File: config.mk
export PLATFORM = ihp-sg13g2
export DESIGN_NAME = decodificador_varredura_n
export DESIGN_NICKNAME = d
export VERILOG_FILES = /design/src/rtl/decodificador_varredura_n.sv
export SDC_FILE = /design/constraint.sdc
export NUM_CORES = 1
export LEC_CHECK = 0
export BUFFER_PORTS_ARGS = -buffer_cell sg13g2_buf_2
export CAP_MARGIN = 20
export CORE_AREA = 25 25 108 111
export DETAILED_ROUTE_END_ITERATION = 8
export DIE_AREA = 0 0 133 136
export PLACE_DENSITY = 0.87
export SKIP_CTS_REPAIR_TIMING = 1
export SYNTH_ARGS = -nofsm -noshare
export SYNTH_HDL_FRONTEND = slang
export SYNTH_SLANG_ARGS = --single-unit
File: constraint.sdc
create_clock -name clk -period 1.2 [get_ports clk]
set_input_delay 0.24 -clock clk [delete_from_list [all_inputs] [get_ports clk]]
set_output_delay 0.24 -clock clk [all_outputs]
set_load 0.005 [all_outputs]
File: src/rtl/decodificador_varredura_n.sv
// Parametrised active-low one-hot decoder with manual index or prescaled auto-scan,
// optional blanking gap after each scan step; all outputs registered.
module decodificador_varredura_n #(
    parameter int SEL_W    = 2,
    parameter int PRESCALE = 50000,
    parameter int BLANK    = 0
) (
    input  logic                    clk,
    input  logic                    rst_n,
    input  logic                    en,
    input  logic                    mode,
    input  logic [SEL_W-1:0]        sel_in,
    output logic [(2**SEL_W)-1:0]   Y,
    output logic [SEL_W-1:0]        sel_out,
    output logic                    tick
);

    localparam int N  = 2**SEL_W;
    localparam int PW = (PRESCALE > 1) ? $clog2(PRESCALE) : 1;

    localparam logic [PW-1:0]    PCNT_LAST = PW'(PRESCALE - 1);
    localparam logic [PW-1:0]    BLANK_LD  = PW'(BLANK);
    localparam logic [PW-1:0]    CNT_ONE   = PW'(1);
    localparam logic [SEL_W-1:0] IDX_ONE   = SEL_W'(1);
    localparam logic [N-1:0]     Y_ONE     = N'(1);

    logic [SEL_W-1:0] r_idx;
    logic [PW-1:0]    r_pcnt;
    logic [PW-1:0]    r_bcnt;
    logic [N-1:0]     r_y;
    logic             r_tick;

    logic [SEL_W-1:0] w_idx_nxt;
    logic [PW-1:0]    w_pcnt_nxt;
    logic [PW-1:0]    w_bcnt_nxt;
    logic [N-1:0]     w_y_nxt;
    logic             w_tick_nxt;

    // Next-state for index, prescaler, blank counter and the decoded output word
    always_comb begin
        w_idx_nxt  = r_idx;
        w_pcnt_nxt = r_pcnt;
        w_bcnt_nxt = r_bcnt;
        w_tick_nxt = 1'b0;

        // Decode uses the pre-edge index, so Y trails idx by one cycle
        if (en && (r_bcnt == '0)) begin
            w_y_nxt = ~(Y_ONE << r_idx);
        end else begin
            w_y_nxt = '1;
        end

        if (!en) begin
            w_pcnt_nxt = '0;
            w_bcnt_nxt = '0;
        end else if (!mode) begin
            w_idx_nxt  = sel_in;
            w_pcnt_nxt = '0;
            w_bcnt_nxt = '0;
        end else if (r_pcnt == PCNT_LAST) begin
            w_pcnt_nxt = '0;
            w_idx_nxt  = r_idx + IDX_ONE;
            w_tick_nxt = 1'b1;
            w_bcnt_nxt = BLANK_LD;
        end else begin
            w_pcnt_nxt = r_pcnt + CNT_ONE;
            if (r_bcnt != '0) begin
                w_bcnt_nxt = r_bcnt - CNT_ONE;
            end else begin
                w_bcnt_nxt = r_bcnt;
            end
        end
    end

    // State and output registers, cleared asynchronously
    always_ff @(posedge clk or negedge rst_n) begin
        if (!rst_n) begin
            r_idx  <= '0;
            r_pcnt <= '0;
            r_bcnt <= '0;
            r_y    <= '1;
            r_tick <= 1'b0;
        end else begin
            r_idx  <= w_idx_nxt;
            r_pcnt <= w_pcnt_nxt;
            r_bcnt <= w_bcnt_nxt;
            r_y    <= w_y_nxt;
            r_tick <= w_tick_nxt;
        end
    end

    assign Y       = r_y;
    assign sel_out = r_idx;
    assign tick    = r_tick;

endmodule

==> results of run 1 <==
## Yosys cell counts
library cell / number
xor2_1: 6
nor3_1: 12
and3_1: 2
o21ai_1: 9
nor4_1: 8
mux2_1: 1
nor2_1: 25
a21oi_1: 12
nor4_2: 3
a22oi_1: 1
nand4_1: 6
a21o_1: 3
or2_1: 7
nand3b_1: 2
and2_1: 2
and4_1: 2
dfrbpq_1: 39
buf_1: 3
or3_1: 2
xnor2_1: 9
buf_2: 3
nand2b_1: 5
nand2_1: 14
inv_1: 10
a21oi_2: 2
or2_2: 1
or4_1: 4
nor3_2: 1
nand3_1: 12
## critical path, cell delays in order (launching register included)
cell and delay [ps]:
dfrbpq_1 220, nand4_1 170, nor4_2 170, a21o_1 190
buf_1 170, nor2_1 70
## metrics by stage
step                      cell area [um^2]  setup slack, ps
after global placement                3779            126.2
after CTS                             3915            92.27
after global routing                  3934            7.162
after floorplan                       3554            40.69
after detailed placement              3779            107.6
final                                 3934            77.28
## flip-flops by register name, indices dropped and copies added (netlist names)
register	count
r_bcnt	16
r_pcnt	16
Y	4
sel_out	2
tick	1
## metal layers
metal,global-route usage (%),vias to the layer above
Metal5,0,-
Metal4,0,0
Metal3,6.354,16
Metal2,10.88,702
Metal1,-,832
## cell families (layout without fill, tap and decap cells)
logic type                after synthesis  count (layout)  synth area share (%)
buffers and inverters                  16              55                 2.910
muxes                                   1               1                0.5105
and+or+nand+nor                       108             108                 29.15
AOI/OAI and AO/OA                      27              27                 7.554
DFF                                    39              39                 53.75
xor gates and xnor gates               15              15                 6.126
## cell type report
| cell class | count | area (um^2) |
|---|---|---|
| Clock buffer | 9 | 130.6 |
| Timing Repair Buffer | 35 | 281.2 |
| Fill cell | 372 | 2932 |
| Multi-Input combinational cell | 151 | 1551 |
| Sequential cell | 39 | 1911 |
| Inverter | 10 | 54.43 |
| Clock inverter | 1 | 5.443 |
## worst min path at each step
stage | startpoint | to | slack (ps) | cells after the start
after floorplan | r_bcnt[15] | r_bcnt[15] | 280 | 2
after global routing | mode | tick | 220 | 2
after detailed placement | r_bcnt[15] | r_bcnt[15] | 310 | 2
after global placement | r_bcnt[15] | r_bcnt[15] | 300 | 2
final | mode | tick | 230 | 2
after CTS | mode | tick | 220 | 2
## power by group through the flow
| stage | Clock (uW) | Combinational (uW) | Sequential (uW) |
|---|---|---|---|
| finish | 552 | 591 | 1920 |
| global route | 613 | 656 | 1920 |
| CTS | 570 | 568 | 1920 |
| detailed placement | 0 | 565 | 1940 |
| global placement | 0 | 548 | 1940 |
| floorplan | 0 | 385 | 1930 |
==> out/results.ini, run 1 <==
[logic_synthesis]
syn_avg_cell_area_um2=17.25
yosysWarnings=1
synth_largest_area_cell=dfrbpq_1
synth_nets=212
synth-seq-cells=39
synth_top_area_share_pct=53.75
yosysSeqAreaShare_pct=53.75
synth.area.top_cells=dfrbpq_1 54%, nor2_1 5.1%, xnor2_1 3.7%
synthesis.area_um2=3554
synth.distinct_cells=29
syn-instance-count=206

[global_routing]
groute.usage.overall_pct=4.161
grt_max_degree=9
antenna_found_initial=0
grt-ovfl-total=0
grt_pass1_wl_um=8589
grt_pass1_vias=1501

[drt]
wl_metal2_um=3129
wl_um=5341
dr_wl_metal3_um=2152
wl_per_cell_um=21.80
antenna_left=0
drt_iter0_markers=178
drc=0
drtPass1Iterations=4
top_layer=Metal4
via_count=1550
wl_metal4_um=60
drt-vias-per-instance=6.327

[placed_design]
gp_congestion=0.4846
placedCellCount=234
hpwl_um=3932
io_buffers=12

[timing]
hold_viol=0
hold_ws_ps=230.0
min_period_over_period_pct=93.56
setup_viol=0
max_slew_margin_pct=90.73
fmax_mhz=890.7
finalSetupTns_ps=0
slew_viol_final=0
grt_setup_unrepaired=no
max_slew.worst_pin.slew_ps=232.4
fin_crit_ps=1123
drv_fanout=0
skew_ps=5.495

[worst_setup_path]
r2r-end=r_pcnt[6]
path_class=reg -> reg
required_ps=1300
rrSetupSlack_ps=80
cp-startpoint=r_pcnt[2]
crit_path_start_kind=flop
critPathCaptureType=flop
worstSetupEndpoint=r_pcnt[6]
crit_fanout=6
r2r_cells=5
arrival_ps=1220
r2r_start=r_pcnt[2]

[cells_and_area]
area_growth_pct=10.67
n_antenna_cell=0
postLayoutCoreUtil_pct=57.29
layout-drive-gt1-share_pct=13.47
instances_no_fill=245
final_common_cell=dfrbpq_1
final_cell_mix=39 x dfrbpq_1, 25 x nor2_1, 20 x buf_1
nets=252

[power_and_ir_drop]
power.leakage_uw=0.1997
combPwrFrac_pct=19.3
power_uw=3063
power_frac_clock_pct=18.0
ir_drop_uv=4073
power_switching_uw=650.5
internal_power_uw=2412
switching_share_pct=21.24
seq_power_share_pct=62.7
power_density_nw_per_um2=778.6

[floorplanning]
die_h_um=136
die_x_um=133
start_util_pct=51.77
ios=13
core_um2=6866
tap_cells=0
std_cell_rows=22
die_area_um2=18090

[clock_tree]
htreeDepth=3
clock_sinks=39
cts.clk_slew.worst_paths_ps=40
cts.path.max_buffers=2
cts_tree=done
clockRootBuffer=buf_4
clock_latency_ps=220
cts_made_buffers=9

[run_status]
run_status=finished, final reports clean

[job]
maxCapViolCount=0

[min_path]
hold_class=in -> reg

Power figures use the tool's default switching activity.
==> run 2, diff against run 1 <==
--- a/config.mk
+++ b/config.mk
@@ -7,9 +7,9 @@
 export LEC_CHECK = 0
 export BUFFER_PORTS_ARGS = -buffer_cell sg13g2_buf_2
 export CAP_MARGIN = 20
-export CORE_AREA = 25 25 108 111
+export CORE_AREA = 24 24 107 110
 export DETAILED_ROUTE_END_ITERATION = 8
-export DIE_AREA = 0 0 133 136
+export DIE_AREA = 0 0 131 134
 export PLACE_DENSITY = 0.87
 export SKIP_CTS_REPAIR_TIMING = 1
 export SYNTH_ARGS = -nofsm -noshare
==> run 2 against run 1 <==
Via count decreased by 2.4%. Combinational power increased by 110%. Sequential power increased by 7%. Setup slack got worse by 6.5 ps. Sequential share of layout area increased by 0.20 points. Die area decreased by 3.0%. Cell area decreased by 0.42%. Maximum frequency decreased by 0.58%. Global-route usage increased by 0.28 points. Flip-flop and latch count unchanged. Worst hold slack got worse by 7.3 ps. Critical path type unchanged. Largest cell class unchanged.
==> out/results.ini, run 2 (synthesis gave the netlist of run 1 again) <==
[clock_tree]
cts_tree=done
clock_latency_ps=230  ; about the same
clockRootBuffer=buf_4
cts_made_buffers=9  ; unchanged
cts.path.max_buffers=2  ; unchanged
cts.clk_slew.worst_paths_ps=40  ; about the same
htreeDepth=3  ; unchanged
clock_sinks=39  ; unchanged

[run_status]
run_status=finished, final reports clean

[cells_and_area]
final_common_cell=dfrbpq_1
n_antenna_cell=0  ; unchanged
nets=250  ; -0.79%
layout-drive-gt1-share_pct=13.58  ; +0.11 points
final_cell_mix=39 x dfrbpq_1, 25 x nor2_1, 17 x buf_1
area_growth_pct=10.21
postLayoutCoreUtil_pct=57.06  ; -0.24 points

[drt]
drtPass1Iterations=4  ; unchanged
drt_iter0_markers=95  ; -47%
wl_per_cell_um=22.63  ; +3.8%
antenna_left=0  ; unchanged
via_count=1513  ; -2.4%
drt-vias-per-instance=6.226  ; -1.6%
wl_um=5498  ; +2.9%
drc=0  ; unchanged

[timing]
grt_setup_unrepaired=no
fin_crit_ps=1129  ; +6.504 ps
slew_viol_final=0  ; unchanged
finalSetupTns_ps=0  ; unchanged
fmax_mhz=885.6  ; -0.58%
min_period_over_period_pct=94.10  ; +0.54 points
hold_viol=0  ; unchanged
max_slew_margin_pct=90.58  ; -0.15 points
max_slew.worst_pin.slew_ps=236.2  ; +3.829 ps
skew_ps=4.590  ; -0.9045 ps
drv_fanout=0  ; unchanged
hold_ws_ps=222.7  ; -7.266 ps
setup_viol=0  ; unchanged

[job]
maxCapViolCount=0  ; unchanged

[worst_setup_path]
crit_fanout=7  ; +1
arrival_ps=1230  ; about the same
path_class=reg -> reg
required_ps=1300  ; about the same
crit_path_start_kind=flop
critPathCaptureType=flop

[global_routing]
grt_pass1_wl_um=8863  ; +3.2%
grt_max_degree=9  ; unchanged
groute.usage.overall_pct=4.443  ; +0.28 points
grt_pass1_vias=1466  ; -2.3%
grt-ovfl-total=0  ; unchanged
antenna_found_initial=0  ; unchanged

[placed_design]
gp_congestion=0.4865  ; +0.39%
hpwl_um=4104  ; +4.4%
io_buffers=12  ; unchanged

[power_and_ir_drop]
power.leakage_uw=0.2010  ; +0.65%
ir_drop_uv=9111  ; +120%
power_density_nw_per_um2=979.6  ; +26%

[floorplanning]
ios=13  ; unchanged
std_cell_rows=22  ; unchanged
core_um2=6866  ; unchanged
tap_cells=0  ; unchanged
die_x_um=131  ; -1.5%
start_util_pct=51.77  ; unchanged
die_area_um2=17550  ; -3.0%
die_h_um=134  ; -1.5%

[min_path]
hold_class=in -> reg

-- run 2: changes by cell type in the layout (fill, tap and decap cells not counted) --
| cell | change |
|---|---|
| buf_1 | -3 |
| nand2_2 | -1 |
| nand2_1 | +1 |
| buf_2 | +1 |
-- run 2: metal layers --
metal / vias to the layer above / share of wire (%) / wire (um) / GRT usage, %
Metal2: 647 / 57 / 3111 / 11.76
Metal1: 826 / - / - / -
Metal5: - / 0 / 0 / 0
Metal4: 0 / 2.5 / 137 / 0
Metal3: 40 / 41 / 2249 / 6.681
-- run 2: final cells by class --
cell class,count,area [um^2]
multi-input cells,151,1548
repair buffers,33,268.5
flip-flops and latches,39,1911
clock buffers,9,130.6
clock inverters,1,5.443
fillers,372,2948
inverters,10,54.43
-- run 2: final timing paths --
path | startpoint | end | slack (ps) | depth (start not counted)
min in group asynchronous | rst_n | Y[3] | 260 | 1
hold reg to reg | r_bcnt[15] | r_bcnt[15] | 310 | 2
max in group asynchronous | rst_n | tick | 660 | 2
hold / removal | sel_in[0] | sel_out[0] | 220 | 3
setup reg to reg | r_bcnt[1] | r_bcnt[9] | 70 | 5
setup / recovery | r_bcnt[1] | r_bcnt[9] | 70 | 5
-- run 2: per-stage QoR --
| step | power, uW | area [um^2] | setup slack, ps | std cells |
|---|---|---|---|---|
| floorplan | 2317 | 3554 | 40.69 | 206 |
| global placement | 3213 | 3767 | 103.8 | 233 |
| detailed placement | 3262 | 3767 | 56.46 | 233 |
| CTS | 3819 | 3903 | 36.79 | 243 |
| global route | 4048 | 3917 | 4.219 | 243 |
| finish | 3837 | 3917 | 70.78 | 243 |
-- run 2: critical path, cell delays in order (launching register included) --
cell	delay, ps
dfrbpq_1	220
nor4_2	180
buf_2	150
nand2_1	150
or4_1	230
a21oi_1	90
-- run 2: power breakdown --
group	internal (uW)	total, uW	switching, uW
clock network	277	551	274
logic	526	1230	704
registers	1970	2060	83.9
total	2770	3840	1060
==> run 3, diff against run 2 <==
--- a/config.mk
+++ b/config.mk
@@ -7,10 +7,10 @@
 export LEC_CHECK = 0
 export BUFFER_PORTS_ARGS = -buffer_cell sg13g2_buf_2
 export CAP_MARGIN = 20
-export CORE_AREA = 24 24 107 110
+export CORE_AREA = 24 24 106 109
 export DETAILED_ROUTE_END_ITERATION = 8
-export DIE_AREA = 0 0 131 134
-export PLACE_DENSITY = 0.87
+export DIE_AREA = 0 0 130 133
+export PLACE_DENSITY = 0.85
 export SKIP_CTS_REPAIR_TIMING = 1
 export SYNTH_ARGS = -nofsm -noshare
 export SYNTH_HDL_FRONTEND = slang
==> constraint.sdc (replaced) <==
create_clock -name clk -period 1.1 [get_ports clk]
set_input_delay 0.22 -clock clk [delete_from_list [all_inputs] [get_ports clk]]
set_output_delay 0.22 -clock clk [all_outputs]
set_load 0.005 [all_outputs]
==> run 3 against run 2 <==
Via count up 7.7%. Wire length up 8.4%. Global-route usage up 0.27 points. Setup slack worse by 63 ps. Combinational power down 36%. Register-to-register slack worse by 60 ps. Clock skew up 3.8 ps. Non-clock buffer count up 23. Cell count up 12%. Count of clock-buffer cells in the layout up 6. Cell area up 7.2%. Critical endpoint is now r_pcnt[15].
==> out/results.ini, run 3 (synthesis gave the netlist of run 1 again) <==
[run_status]
run_status=finished, final reports clean

[worst_setup_path]
crit_chain=nand4_1, buf_2, nor4_1, xnor2_1, nor2_1
path_class=reg -> reg
r2r-end=r_pcnt[15]
cpPeakStageDelay_ps=210  ; -20 ps
crit_fanout=8  ; +1
arrival_ps=1190  ; -40 ps
r2r_cells=5  ; unchanged
rrSetupSlack_ps=8  ; -60 ps
crit_path_start_kind=flop
r2r_start=r_pcnt[1]
required_ps=1200  ; -100 ps
cpMaxStageDelayCell=dfrbpq_2
critPathCaptureType=flop

[power_and_ir_drop]
power_frac_clock_pct=19.2  ; +4.8 points
power_density_nw_per_um2=849.1  ; -13%
power.leakage_uw=0.1637  ; -19%
seq_power_share_pct=58.8  ; +5.2 points
switching_share_pct=21.71  ; -6.0 points
ir_drop_uv=8668  ; -4.9%
internal_power_uw=2791  ; +0.57%
combPwrFrac_pct=22.0  ; -10 points
power_switching_uw=774.0  ; -27%

[placed_design]
dpl_cell_area_um2=3847  ; +2.1%
io_buffers=12  ; unchanged
gp_congestion=0.4641  ; -4.6%
hpwl_um=4113  ; +0.22%

[global_routing]
grt-ovfl-total=0  ; unchanged
grt-busiest-layer=Metal2
use_metal2_pct=12.86  ; +1.1 points
grt_pass1_vias=1616  ; +10%
groute.usage.overall_pct=4.710  ; +0.27 points
grt_pass1_wl_um=9453  ; +6.7%
antenna_found_initial=0  ; unchanged
gr-usage-metal3_pct=6.602  ; -0.079 points
grt_max_degree=9  ; unchanged
metal4_usage_pct=0.2130  ; +0.21 points

[timing]
slew_viol_final=0  ; unchanged
setup_viol=0  ; unchanged
fin_crit_ps=1092  ; -37.16 ps
fmax_mhz=915.7  ; +3.4%
max_slew.worst_pin.slew_ps=248.0  ; +11.76 ps
skew_ps=8.433  ; +3.843 ps
min_period_over_period_pct=99.28  ; +5.2 points
max_slew_margin_pct=90.11  ; -0.47 points
drv_fanout=0  ; unchanged
grt_setup_unrepaired=yes
hold_ws_ps=209.2  ; -13.58 ps
hold_viol=0  ; unchanged

[drt]
drtPass1Iterations=4  ; unchanged
drt_iter0_markers=87  ; -8.4%
wl_um=5961  ; +8.4%
antenna_left=0  ; unchanged
drt-vias-per-instance=5.989  ; -3.8%
via_count=1629  ; +7.7%
drc=0  ; unchanged
wl_per_cell_um=21.92  ; -3.1%

[floorplanning]
die_x_um=130  ; -0.76%
std_cell_rows=21  ; -4.5%
die_area_um2=17290  ; -1.5%
die_h_um=133  ; -0.75%
core_um2=6477  ; -5.7%
tap_cells=0  ; unchanged
start_util_pct=54.87  ; +3.1 points
ios=13  ; unchanged

[clock_tree]
clockRootBuffer=buf_4
clock_sinks=39  ; unchanged
cts.path.max_buffers=2  ; unchanged
htreeDepth=3  ; unchanged
cts_tree=done
cts.clk_slew.worst_paths_ps=50  ; about the same
clock_latency_ps=230  ; about the same
cts_made_buffers=9  ; unchanged

[cells_and_area]
final_cell_mix=36 x buf_1, 33 x dfrbpq_1, 25 x nor2_1, 25 x buf_2, 13 x nand2_1
postLayoutCoreUtil_pct=64.82  ; +7.8 points
nFillCells=319  ; -14%
layout-drive-gt1-share_pct=19.49  ; +5.9 points
area_growth_pct=18.12
nets=273  ; +9.2%
final_area_um2=4199  ; +7.2%
n_antenna_cell=0  ; unchanged
final_common_cell=buf_1

[min_path]
worstHoldEndpoint=sel_out[0]
min_path_cells=3  ; unchanged
hold_class=in -> reg
min_from=sel_in[0]

[job]
maxCapViolCount=0  ; unchanged

-- run 3: worst max-delay path by stage --
| stage | startpoint | end | slack [ps] |
|---|---|---|---|
| floorplan | r_bcnt[0] | r_bcnt[14] | -50 |
| finish | r_pcnt[1] | r_pcnt[15] | 8 |
| global placement | r_bcnt[7] | r_bcnt[13] | 20 |
| CTS | r_pcnt[1] | r_pcnt[14] | -7 |
| detailed placement | r_pcnt[1] | r_pcnt[12] | 20 |
| global route | r_pcnt[5] | r_pcnt[15] | -70 |
-- run 3: final cells by class --
cell class                      instances  area, um^2  area share [%]
Inverter                               10       54.43           1.296
Clock inverter                          1       5.443          0.1296
Sequential cell                        39        1921           45.76
Timing Repair Buffer                   56       459.0           10.93
Multi-Input combinational cell        151        1584           37.73
Clock buffer                           15       174.2           4.149
-- run 3: per-stage QoR --
stage,worst slack [ps],cells,total power (uW),TNS (ps)
final,7.942,272,3565,0
after detailed placement,18.54,241,2748,0
after CTS,-7.373,257,3426,-12.36
after global placement,23.68,241,2723,0
after global routing,-68.73,272,3736,-236.4
after floorplan,-49.04,206,2537,-94.47
-- run 3: power groups by stage --
stage / clock (uW) / sequential [uW] / combinational, uW
finish: 686 / 2100 / 784
global route: 765 / 2100 / 869
CTS: 701 / 2090 / 632
detailed placement: 0 / 2120 / 630
global placement: 0 / 2120 / 608
floorplan: 0 / 2110 / 428
-- run 3: layer usage --
layer / routed length [um] / vias up / part of all wire (%)
Metal5: 0 / - / 0
Metal4: 212 / 0 / 3.6
Metal3: 2283 / 45 / 38
Metal2: 3466 / 703 / 58
Metal1: - / 881 / -
-- run 3: worst max-delay path: cells and delay by family (launching register included) --
kind | cells | cell delay [ps]
buf+inv | 1 | 170
simple gates | 3 | 460
flops | 1 | 210
xor+xnor | 1 | 130
